==> src/rtl/multicycle_control.sv <==
// Control FSM for the multicycle RV32I core: sequences one datapath step per clock and
// drives every select, write enable and the ALU operation.
module multicycle_control (
  input  logic       clk,
  input  logic       reset,
  input  logic [6:0] op_code,
  input  logic [2:0] funct3,
  input  logic [6:0] funct7,
  input  logic       Zero,
  output logic       adr_src,
  output logic       mem_write,
  output logic       IR_write,
  output logic       reg_write,
  output logic       PC_write,
  output logic [1:0] result_src,
  output logic [1:0] alu_src_a,
  output logic [1:0] alu_src_b,
  output logic [1:0] imm_src,
  output logic [2:0] alu_control,
  output logic       instr_done
);

  localparam logic [3:0] FETCH    = 4'd0;
  localparam logic [3:0] DECODE   = 4'd1;
  localparam logic [3:0] MEMADR   = 4'd2;
  localparam logic [3:0] MEMREAD  = 4'd3;
  localparam logic [3:0] MEMWB    = 4'd4;
  localparam logic [3:0] MEMWRITE = 4'd5;
  localparam logic [3:0] EXECR    = 4'd6;
  localparam logic [3:0] EXECI    = 4'd7;
  localparam logic [3:0] ALUWB    = 4'd8;
  localparam logic [3:0] JAL      = 4'd9;
  localparam logic [3:0] BEQ      = 4'd10;

  localparam logic [6:0] OP_LW  = 7'b0000011;
  localparam logic [6:0] OP_SW  = 7'b0100011;
  localparam logic [6:0] OP_R   = 7'b0110011;
  localparam logic [6:0] OP_I   = 7'b0010011;
  localparam logic [6:0] OP_BEQ = 7'b1100011;
  localparam logic [6:0] OP_JAL = 7'b1101111;

  logic [3:0] state_q, state_d;
  logic       pc_update, branch;
  logic [1:0] alu_op;

  // Only funct7[5] distinguishes sub from add.
  logic unused_funct7;
  assign unused_funct7 = ^{funct7[6], funct7[4:0]};

  always_ff @(posedge clk) begin
    if (reset) state_q <= FETCH;
    else       state_q <= state_d;
  end

  always_comb begin
    state_d     = state_q;
    adr_src     = 1'b0;
    mem_write   = 1'b0;
    IR_write    = 1'b0;
    reg_write   = 1'b0;
    result_src  = 2'b00;
    alu_src_a   = 2'b00;
    alu_src_b   = 2'b00;
    instr_done  = 1'b0;
    pc_update   = 1'b0;
    branch      = 1'b0;
    alu_op      = 2'b00;
    imm_src     = 2'b00;
    alu_control = 3'b000;

    case (state_q)
      FETCH: begin
        IR_write   = 1'b1;
        alu_src_b  = 2'b10;
        result_src = 2'b10;
        pc_update  = 1'b1;
        state_d    = DECODE;
      end
      DECODE: begin
        // ALU forms old_PC + imm here so a branch target is waiting in ALU_out.
        alu_src_a = 2'b01;
        alu_src_b = 2'b01;
        case (op_code)
          OP_LW, OP_SW: state_d = MEMADR;
          OP_R:         state_d = EXECR;
          OP_I:         state_d = EXECI;
          OP_JAL:       state_d = JAL;
          OP_BEQ:       state_d = BEQ;
          default: begin
            state_d    = FETCH;
            instr_done = 1'b1;
          end
        endcase
      end
      MEMADR: begin
        alu_src_a = 2'b10;
        alu_src_b = 2'b01;
        state_d   = (op_code == OP_LW) ? MEMREAD : MEMWRITE;
      end
      MEMREAD: begin
        adr_src = 1'b1;
        state_d = MEMWB;
      end
      MEMWB: begin
        result_src = 2'b01;
        reg_write  = 1'b1;
        instr_done = 1'b1;
        state_d    = FETCH;
      end
      MEMWRITE: begin
        adr_src    = 1'b1;
        mem_write  = 1'b1;
        instr_done = 1'b1;
        state_d    = FETCH;
      end
      EXECR: begin
        alu_src_a = 2'b10;
        alu_op    = 2'b10;
        state_d   = ALUWB;
      end
      EXECI: begin
        alu_src_a = 2'b10;
        alu_src_b = 2'b01;
        alu_op    = 2'b10;
        state_d   = ALUWB;
      end
      ALUWB: begin
        reg_write  = 1'b1;
        instr_done = 1'b1;
        state_d    = FETCH;
      end
      JAL: begin
        alu_src_a = 2'b01;
        alu_src_b = 2'b10;
        pc_update = 1'b1;
        state_d   = ALUWB;
      end
      BEQ: begin
        alu_src_a  = 2'b10;
        alu_op     = 2'b01;
        branch     = 1'b1;
        instr_done = 1'b1;
        state_d    = FETCH;
      end
      default: state_d = FETCH;
    endcase

    case (op_code)
      OP_SW:   imm_src = 2'b01;
      OP_BEQ:  imm_src = 2'b10;
      OP_JAL:  imm_src = 2'b11;
      default: imm_src = 2'b00;
    endcase

    case (alu_op)
      2'b01: alu_control = 3'b001;
      2'b10: begin
        case (funct3)
          3'b000:  alu_control = (op_code[5] & funct7[5]) ? 3'b001 : 3'b000;
          3'b010:  alu_control = 3'b101;
          3'b100:  alu_control = 3'b100;
          3'b110:  alu_control = 3'b011;
          3'b111:  alu_control = 3'b010;
          default: alu_control = 3'b000;
        endcase
      end
      default: alu_control = 3'b000;
    endcase

    PC_write = pc_update | (branch & Zero);

    // Reset aborts whatever is in flight: nothing may be written this cycle.
    if (reset) begin
      adr_src     = 1'b0;
      mem_write   = 1'b0;
      IR_write    = 1'b0;
      reg_write   = 1'b0;
      PC_write    = 1'b0;
      result_src  = 2'b00;
      alu_src_a   = 2'b00;
      alu_src_b   = 2'b00;
      imm_src     = 2'b00;
      alu_control = 3'b000;
      instr_done  = 1'b0;
    end
  end

endmodule

==> config.mk <==
export PLATFORM = ihp-sg13g2
export DESIGN_NAME = multicycle_control
export DESIGN_NICKNAME = d
export VERILOG_FILES = /design/src/rtl/multicycle_control.sv
export SDC_FILE = /design/constraint.sdc
export NUM_CORES = 1
export LEC_CHECK = 0
export ABC_AREA = 1
export BUFFER_PORTS_ARGS = -buffer_cell sg13g2_buf_2
export CORE_AREA = 25 25 88 91
export DETAILED_ROUTE_END_ITERATION = 16
export DIE_AREA = 0 0 113 116
export RECOVER_POWER = 50
export SYNTH_ARGS = -nofsm -noshare
export SYNTH_HDL_FRONTEND = slang
export SYNTH_SLANG_ARGS = --single-unit
==> constraint.sdc <==
create_clock -name clk -period 0.94 [get_ports clk]
set_input_delay 0.141 -clock clk [delete_from_list [all_inputs] [get_ports clk]]
set_output_delay 0.141 -clock clk [all_outputs]
set_load 0.005 [all_outputs]
# Yosys cells after proc, flatten, opt, wreduce, memory -nomap -nowiden
# Cells that the tools add are included.
# totals
register_bits,4
latch_bits,0
ram_bits,0
rom_bits,0
input_bits,20
out_inout_bits,17
wordCells,69
mem_count,0
# classes
add_sub_neg,0
mul,0
div_mod_pow,0
n_lt_le_gt_ge,0
n_eq_ne,22
n_shift,0
mux,30
bitwise_logic,3
n_reduce_logical,13
# ops
cell,n
case mux 4 bit (5 select lines),2
== test 4 x 3 -> 1 bit (second input constant),4
case mux 2 bit (2 select lines),4
case mux 3 bit (5 select lines),1
== test 7 x 6 -> 1 bit (second input constant),2
== test 7 bit (second input constant),2
two-way mux 1 bit,14
== test 4 bit (second input constant),3
OR reduction 2 bit,6
== test 3 bit (second input constant),3
== test 4 x 2 -> 1 bit (second input constant),2
two-way mux 2 bit,4
OR reduction 4 bit,2
== test 7 x 2 -> 1 bit (second input constant),1
== test 7 x 5 -> 1 bit (second input constant),1
two-way mux 3 bit,2
case mux 2 bit (3 select lines),1
case mux 3 bit (2 select lines),1
OR reduction 3 bit,2
OR reduction 6 bit,1
== test 4 x 1 -> 1 bit (second input constant),1
logical NOT 4 bit,1
== test 3 x 2 -> 1 bit (second input constant),1
logical NOT 3 bit,1
other kinds (5),6

# Depth between registers and ports, before layout
# Gate-level depths: netlist of the first run.
# logic_depth
word_depth,6
mapped_depth,7
ltp_nobuf,7

# Worst setup path before layout of the first run
# Ideal clock, no wire load.
# synth_timing
path_kind,reg-to-output
startpoint,register state_q[0]
endpoint,output port PC_write
arrival_ps,618
required_ps,799
slack_ps,181
path_stages_with_launch,7
path_buffers,0
path_cell_list,dfrbpq_1 -> inv_1 -> nand3_1 -> nor2_1 -> nor2_1 -> inv_2 -> a21o_1
# synth_via
elab_chain_cells,5
word_cells_on_any_way,9
cone_classes,2 x eq/ne; 3 x mux; 2 x bitwise; 2 x reduce/logical
# synth_rtl
item,line,text
"start, declared",42,"logic [3:0] state_q, state_d;"
"start signal, assigned",52,else state_q <= state_d;
== test 4 bit or logical NOT 4 bit (tied branches),71,case (state_q)
OR reduction 2 bit (no source line) or two-way mux 1 bit (tied branches),-,
two-way mux 1 bit or AND 1 bit (tied branches),"71, 170",
OR 1 bit *,170,PC_write = pc_update | (branch & Zero);
two-way mux 1 bit *,173,if (reset) begin
"end, declared",14,"output logic PC_write,"
# Every way passes the cells marked *; elsewhere a longest branch is shown, timed or not.

# Worst setup path in the final report of the first run
# layout_timing
startpoint,register state_q[1]
endpoint,output port instr_done
# layout_via
elab_chain_cells,4
word_cells_on_any_way,8
cone_classes,5 x eq/ne; 2 x mux; 1 x reduce/logical
# layout_rtl
item,line,text
== test 4 bit or == test 4 x 3 -> 1 bit (tied branches),71,
OR reduction 4 bit (no source line),-,
case mux 1 bit (2 select lines) *,71,
two-way mux 1 bit *,173,
"end, declared",20,output logic instr_done
# Marks and branches as above.

==> impl_metrics.yaml, run 1 <==
worst_hold_path:
  hold_class: "input pin to flip-flop"
  hp-start: "op_code[4]"
  worstHoldEndpoint: "state_q[0]"
  holdPathStages: 3
timing:
  finClkSkew_ps: 2.83
  setup_slack_ps: -103
  period_needed_ps: 1040
  hold_viol_final: 0
  rsz0062_at_grt: "true"
  fmax_mhz: 959
  drv_fanout: 0
  slew_violations: 0
  setup_viol: 13
  post-route-period-util: 1.11
  slew_headroom: 0.926
  worst_slew_pin_slew_ps: 186
worst_setup_path:
  cpPeakStageDelay_ps: 200
  worst_setup_path_end_kind: "output pin"
  crit_arrival_ps: 900
  cp_top_family: "buffers and inverters"
  startpoint_type: "flip-flop"
  cp.required_ps: 800
  r2r-end: "state_q[2]"
  critPathKind: "flip-flop to output pin"
  path_max_fanout: 4
  crit_chain: "inv_2 -> nand3_1 -> buf_1 -> nor2_2 -> nand2_2 -> o21ai_1 -> buf_2"
  critPathSlowestCell: "dfrbpq_2"
  rr_worst_depth: 9
  r2r_start: "state_q[1]"
  cp_num_buf_inv: 3
  r2r_setup_slack_ps: -20
run_status:
  status: "complete, but fails checks"
  violations: "negative setup slack"
routing:
  drt-initial-drc-count: 66
  detail-route-antenna-nets: 0
  wl_per_cell_um: 19.8
  drc: 0
  vias: 726
  finalWirelength_um: 3120
  vias_per_cell: 4.62
  dr.pass1.iters: 4
placement:
  hpwl_um: 2510
  dpl_cell_area_um2: 1320
  place_inst: 136
  portBuffers: 30
  place_congestion: 0.536
  dpl_worst_slack_ps: -30.9
clock_tree:
  cts_tree: "built"
  cts_made_buffers: 3
  clkSlewWorstSetupHoldPaths_ps: 30
  hold_buffers: 0
  cts_sinks: 4
  cts_buffer_depth: 2
  clk_latency_ps: 130
  cts_root_buf: "buf_2"
  htreeDepth: 1
die:
  die_h_um: 116
  dieWidth_um: 113
  std_cell_rows: 17
  nWellTaps: 0
  start_util: 0.242
  die-area_um2: 13100
  core_region_area_um2: 4010
  num_io_pins: 37
finish:
  syn_to_final_growth_pct: 66.1
  final_area_um2: 1610
  antenna_cells: 0
  largest_registers: "state_q x4"
  final_util: 0.401
  largest_reg_flops: 4
  stdcell_count: 157
  nNetsFinal: 179
  drive_gt1_frac: 0.516
  regMostFlops: "state_q"
yosys:
  synth_ff_type: "dfrbpq_1"
  yosysWarnings: 1
  ys_ff_latch: 4
  ys_seq_area_frac: 0.202
  synth_area_um2: 969
  ys_types: 20
  synth_cells: 95
  syn_area_per_cell_um2: 10.2
pwr:
  vdd_drop_max_uv: 3890
  leakage_nw: 156
  power_density_nw_per_um2: 284
  total_power_mw: 0.457
job:
  cap_violations: 0
grt:
  grt_usage: 0.0318
  grt_pass1_wl_um: 4640
  first_global_vias: 765
  gr-total-overflow: 0
  antenna_found_initial: 0
  grt_start_max_net_pins: 7
per-layer routing:
layer,up-vias,routed length [um],global-route usage
Metal3,4,1180,0.0459
Metal2,303,1920,0.0851
Metal1,419,-,-
Metal5,-,0,0
Metal4,0,16,0
stage by stage:
| stage | hold WS (ps) | setup TNS [ps] |
|---|---|---|
| floorplan | 252 | 0 |
| global placement | 355 | -1.30 |
| detailed placement | 363 | -30.9 |
| CTS | 221 | -619 |
| global route | 229 | -1870 |
| finish | 222 | -542 |
where the power goes:
part,total [mW],switching [mW],internal [mW]
clock network,0.102,0.0397,0.0621
logic,0.117,0.0611,0.0555
registers,0.239,0.00274,0.236
final cells by class:
| cell class | count | area (um2) |
|---|---|---|
| sequential | 4 | 201 |
| clock buffer | 3 | 27.2 |
| inverter | 18 | 123 |
| fill | 281 | 2400 |
| tie | 4 | 29.0 |
| multi-input combinational | 71 | 713 |
| timing repair buffer | 57 | 515 |
synth_stat cells, types with 2 or more instances:
| cell type | instances | area [um2] |
|---|---|---|
| nand2_1 | 17 | 123 |
| nand3_1 | 6 | 54.4 |
| nand2_2 | 2 | 21.8 |
| nor2_1 | 17 | 123 |
| inv_1 | 9 | 49.0 |
| inv_2 | 8 | 58.1 |
| nand2b_1 | 3 | 27.2 |
| dfrbpq_1 | 4 | 196 |
| a21o_1 | 3 | 38.1 |
| nor2_2 | 4 | 43.5 |
| nor2b_2 | 2 | 25.4 |
| nor3_1 | 3 | 27.2 |
| nor3_2 | 3 | 49.0 |
| a21oi_1 | 6 | 54.4 |
| o21ai_1 | 3 | 27.2 |
worst max path at each step:
stage / startpoint / endpoint / slack (ps) / depth (start not counted)
after detailed placement: state_q[1] / PC_write / -30 / 8
after global placement: reset / PC_write / -1 / 9
after CTS: state_q[1] / instr_done / -100 / 7
after floorplan: state_q[0] / PC_write / 180 / 6
final: state_q[1] / instr_done / -100 / 7
after global routing: state_q[0] / PC_write / -200 / 7
repair_timing:
item / CTS / global route
gates cloned: 0 / 0
setup buffers: 14 / 8
gates resized for setup: 14 / 15
setup endpoints to repair: 11 / 19
endpoints found under the hold margin: 0 / 0
pin swaps: 7 / 9
worst min-delay path, cell delays in order:
cell and delay [ps]:
buf_2 70, nand3_1 40, a21oi_1 60
layout by cell type (no fill, tap or decap):
master / instances
dfrbpq_1: 1
nor3_1: 2
inv_4: 2
buf_4: 1
inv_1: 8
dfrbpq_2: 3
buf_8: 2
nand2_2: 5
nand2_1: 14
nor3_2: 4
nor2_1: 8
buf_1: 20
tiehi: 4
nand2b_1: 3
inv_2: 8
nor4_2: 1
a21o_1: 3
nor2b_2: 2
o21ai_1: 3
nand3_1: 6
a21oi_1: 4
nor2_2: 13
a21oi_2: 3
buf_2: 37
logic make-up (layout without fill, tap and decap cells):
logic type / count (synthesis) / count (layout) / share of synthesized area
flops: 4 / 4 / 0.202
compound gates: 13 / 13 / 0.139
simple gates: 58 / 58 / 0.522
buf+inv: 19 / 78 / 0.129
other cells: 1 / 4 / 0.00749
Note: power is estimated with default switching activity, not from simulation.
==> inputs of run 2 (changes only) <==
Clock period 0.94 ns to 0.84 ns, I/O delays scaled along.
==> impl_metrics.yaml, run 2 (synthesis results as in run 1) <==
run_status:
  status: "complete, but fails checks"
  violations: "negative setup slack"
worst_setup_path:
  critPathSlowestCell: "dfrbpq_2"
  crit_path_frequent_cell: "buf_2"
  cp.required_ps: 710
  startpoint_type: "flip-flop"
  crit_arrival_ps: 920
  cpPeakStageDelay_ps: 190
  path_max_fanout: 3
  critPathKind: "flip-flop to output pin"
  rr_worst_depth: 8
  worst_setup_path_end_kind: "output pin"
  crit_chain: "inv_2 -> buf_2 -> nand3_1 -> buf_2 -> a21oi_2 -> nor3_1 -> o21ai_1 -> buf_2"
die:
  core_region_area_um2: 4010
  die_h_um: 116
  die-area_um2: 13100
  std_cell_rows: 17
  num_io_pins: 37
  nWellTaps: 0
  start_util: 0.242
  dieWidth_um: 113
pwr:
  p_int_mw: 0.411
  total_power_mw: 0.534
  leakage_nw: 146
  vdd_drop_max_uv: 3150
  pwr-share-comb: 0.287
  p_seq_frac: 0.499
  power_density_nw_per_um2: 297
  pwr-share-clk: 0.214
  switchingPower_mw: 0.123
  swShare: 0.231
worst_hold_path:
  hold_class: "input pin to flip-flop"
  holdPathStages: 4
clock_tree:
  cts_sinks: 4
  cts_buffer_depth: 2
  htreeDepth: 1
  clkSlewWorstSetupHoldPaths_ps: 30
  cts_made_buffers: 3
  clk_latency_ps: 130
  cts_tree: "built"
  cts_root_buf: "buf_2"
grt:
  antenna_found_initial: 0
  grt_usage: 0.0373
  first_global_vias: 861
  grt_pass1_wl_um: 5500
  grt_start_max_net_pins: 6
  gr-total-overflow: 0
finish:
  syn_to_final_growth_pct: 85.8
  largest_reg_flops: 4
  final_common_cell: "buf_2"
  nNetsFinal: 201
  drive_gt1_frac: 0.553
  final_cell_mix: "48 x buf_2, 32 x buf_1, 16 x nor2_2"
  largest_registers: "state_q x4"
  antenna_cells: 0
  final_util: 0.449
  stdcell_count: 179
  regMostFlops: "state_q"
  final_area_um2: 1800
timing:
  rsz0062_at_grt: "true"
  period_needed_ps: 1050
  post-route-period-util: 1.25
  finClkSkew_ps: 0.229
  setup_slack_ps: -208
  fmax_mhz: 954
  setup_viol: 18
  hold_viol_final: 0
  drv_fanout: 0
  slew_violations: 0
  worst_slew_pin_slew_ps: 160
  holdWs_ps: 244
  tns_ps: -2460
  slew_headroom: 0.936
routing:
  vias: 836
  finalWirelength_um: 3570
  detail-route-antenna-nets: 0
  drt-initial-drc-count: 30
  wl_per_cell_um: 19.9
  dr.pass1.iters: 4
  drc: 0
  vias_per_cell: 4.67
placement:
  portBuffers: 30
  hpwl_um: 2680
  dpl_worst_slack_ps: -84.2
  place_inst: 156
  dpl_cell_area_um2: 1480
  place_congestion: 0.537
job:
  cap_violations: 0
run 2: changes by cell type in the layout (fill, tap and decap cells not counted), moves of 2 or more:
cell,before,now
nand2_1,14,12
buf_1,20,32
buf_2,37,48
inv_2,8,10
inv_1,8,6
nor2_2,13,16
nor2_1,8,5
nand2_2,5,7
run 2: critical path: cells and delay by family (launching register included):
| kind | cells | cell delay, ps |
|---|---|---|
| AOI/OAI and AO/OA | 2 | 110 |
| buffers and inverters | 4 | 310 |
| DFF | 1 | 190 |
| and+or+nand+nor | 2 | 160 |
run 2: cell type report:
cell class | count | area [um2]
fill | 269 | 2210
multi-input combinational | 71 | 737
timing repair buffer | 79 | 679
sequential | 4 | 201
inverter | 18 | 127
tie | 4 | 29.0
clock buffer | 3 | 27.2
run 2: timing repair:
action / in CTS / in global routing
setup buffers: 26 / 8
endpoints found under the setup margin: 19 / 21
pin swaps: 14 / 8
cloned: 0 / 0
gates resized for setup: 23 / 22
hold buffers: 0 / 0
run 2: final timing paths:
path | startpoint | endpoint | slack, ps
max | state_q[0] | instr_done | -210
min reg2reg | state_q[1] | state_q[0] | 520
max reg2reg | state_q[1] | state_q[2] | -80
min | op_code[5] | state_q[1] | 240
run 2: layer usage:
metal,share of wire,global-route usage,up-vias,wire length (um)
Metal4,0.024,0,0,86
Metal2,0.61,0.106,353,2180
Metal1,-,-,466,-
Metal5,0,0,-,0
Metal3,0.36,0.0493,17,1300
run 2: power by group through the flow:
stage          Combinational (mW)  Sequential (mW)  Clock (mW)
2_1_floorplan              0.0511            0.267           0
3_3_place_gp                0.120            0.266           0
3_5_place_dp                0.123            0.267           0
4_1_cts                     0.136            0.266       0.117
5_1_grt                     0.168            0.267       0.138
6_report                    0.153            0.267       0.114
==> inputs of run 3 (changes only) <==
Settings changed: ABC_AREA 1 to unset, CTS_BUF_LIST set to sg13g2_buf_8.
==> impl_metrics.yaml, run 3 <==
finish:
  final_common_cell: "buf_2"
  largest_reg_flops: 4
  final_util: 0.452
  largest_registers: "state_q x4"
  fillers: 283
  final_cell_mix: "36 x buf_2, 26 x buf_1"
  nNetsFinal: 177
  syn_to_final_growth_pct: 81.2
  drive_gt1_frac: 0.452
  antenna_cells: 0
  regMostFlops: "state_q"
  final_area_um2: 1810
yosys:
  synth_ff_type: "dfrbpq_1"
  synth_area_um2: 1000
  ys_types: 26
  yosysWarnings: 1
  synth_top_cell_by_area: "dfrbpq_1"
  yosysMostFrequentCell: "a21oi_1"
  synth_cells: 87
  syn_area_per_cell_um2: 11.5
  ys_top_cells_by_area: "dfrbpq_1 20%, a21oi_1 9.1%, nor3_1 7.2%, nand2b_1 6.3%, o21ai_1 6.3%"
  synth_top_area_share: 0.196
  ys_top_cells_by_count: "10 x a21oi_1, 8 x nor3_1, 7 x nand2b_1, 7 x o21ai_1"
  ys_seq_area_frac: 0.196
  ys_ff_latch: 4
clock_tree:
  cts_buffer_depth: 2
  cts_sinks: 4
  cts_made_buffers: 3
  clk_latency_ps: 120
  cts_tree: "built"
  cts_root_buf: "buf_8"
  clkSlewWorstSetupHoldPaths_ps: 20
  hold_buffers: 0
  htreeDepth: 1
placement:
  portBuffers: 30
  place_congestion: 0.540
  hpwl_um: 2750
  dpl_cell_area_um2: 1460
grt:
  antenna_found_initial: 0
  grt_usage: 0.0337
  grt_start_max_net_pins: 8
  grt_pass1_wl_um: 4880
  first_global_vias: 820
  gr-total-overflow: 0
worst_setup_path:
  critPathKind: "flip-flop to output pin"
  crit_arrival_ps: 810
  path_max_fanout: 5
  worst_setup_path_end_kind: "output pin"
  startpoint_type: "flip-flop"
  cp.required_ps: 710
die:
  die_h_um: 116
  core_region_area_um2: 4010
  std_cell_rows: 17
  num_io_pins: 37
  die-area_um2: 13100
  dieWidth_um: 113
  start_util: 0.250
  nWellTaps: 0
routing:
  vias: 790
  wl_per_cell_um: 21.1
  finalWirelength_um: 3270
  dr.pass1.iters: 4
  drt-initial-drc-count: 59
  detail-route-antenna-nets: 0
  vias_per_cell: 5.10
  drc: 0
timing:
  slew_violations: 0
  post-route-period-util: 1.11
  period_needed_ps: 934
  setup_viol: 16
  hold_viol_final: 0
  fmax_mhz: 1070
  finClkSkew_ps: 1.40
  drv_fanout: 0
  worst_slew_pin_slew_ps: 134
  setup_slack_ps: -93.7
  slew_headroom: 0.947
  rsz0062_at_grt: "true"
worst_hold_path:
  hold_class: "input pin to flip-flop"
job:
  cap_violations: 0
pwr:
  vdd_drop_max_uv: 5190
  power_density_nw_per_um2: 421
  leakage_nw: 144
  total_power_mw: 0.764
run_status:
  violations: "negative setup slack"
  status: "complete, but fails checks"
run 3: changes by cell type in the layout (fill, tap and decap cells not counted), sizes merged, moves of 3 or more:
cell / delta
nand2: -16
nand2b: +6
or3: +3
nor3: +3
a21oi: +3
xnor2: +4
o21ai: +4
buf: -12
and2: +3
inv: -12
nor2: -15
or2: +3
run 3: cell families (layout without fill, tap and decap cells):
| group | Yosys count | in the layout | share of synthesized area |
|---|---|---|---|
| AOI/OAI and AO/OA | 19 | 19 | 0.181 |
| buffers and inverters | 11 | 76 | 0.0870 |
| DFF | 4 | 4 | 0.196 |
| other | 1 | 4 | 0.00725 |
| and+or+nand+nor | 47 | 47 | 0.457 |
| xor gates and xnor gates | 5 | 5 | 0.0725 |
run 3: final cells by class:
type,count,area (um2),share of cell area
Sequential cell,4,203,0.112
Clock buffer,3,70.8,0.0390
Timing Repair Buffer,67,655,0.361
Multi-Input combinational cell,71,822,0.453
Inverter,6,34.5,0.0190
Tie cell,4,29.0,0.0160
run 3: path summary, 6_finish.rpt:
kind / start / slack [ps] / cells after the start / endpoint
worst max-delay path: state_q[2] / -90 / 5 / instr_done
worst max register to register: state_q[0] / -50 / 6 / state_q[1]
worst min register to register: state_q[3] / 490 / 4 / state_q[2]
worst min-delay path: op_code[6] / 320 / 4 / state_q[2]
run 3: where the power goes:
part           switching, mW  internal, mW
Sequential           0.00268         0.265
Clock                 0.0704         0.261
Combinational         0.0787        0.0864
Total                  0.152         0.612
run 3: metrics by stage:
| stage | TNS [ps] | setup WS, ps | hold slack [ps] | std cells |
|---|---|---|---|---|
| floorplan | 0 | 45.8 | 179 | 90 |
| global route | -1880 | -157 | 328 | 155 |
| detailed placement | -231 | -74.1 | 396 | 145 |
| finish | -900 | -93.7 | 318 | 155 |
| CTS | -891 | -99.3 | 311 | 151 |
| global placement | -79.0 | -23.6 | 383 | 145 |
run 3: timing repair:
action,CTS,global route
resized for setup,24,16
setup endpoints to repair,16,21
pin swaps,4,9
setup buffers,3,5
run 3: metal layers:
metal | global-route usage | vias to the layer above | wire, um
Metal3 | 0.0482 | 10 | 1370
Metal1 | - | 435 | -
Metal4 | 0 | 0 | 46
Metal5 | 0 | - | 0
Metal2 | 0.0911 | 345 | 1850
run 3: critical path: stages (launching register included):
cell	delay, ps
dfrbpq_2	200
nand2b_1	110
nor3_2	100
o21ai_1	60
o21ai_1	110
buf_2	100
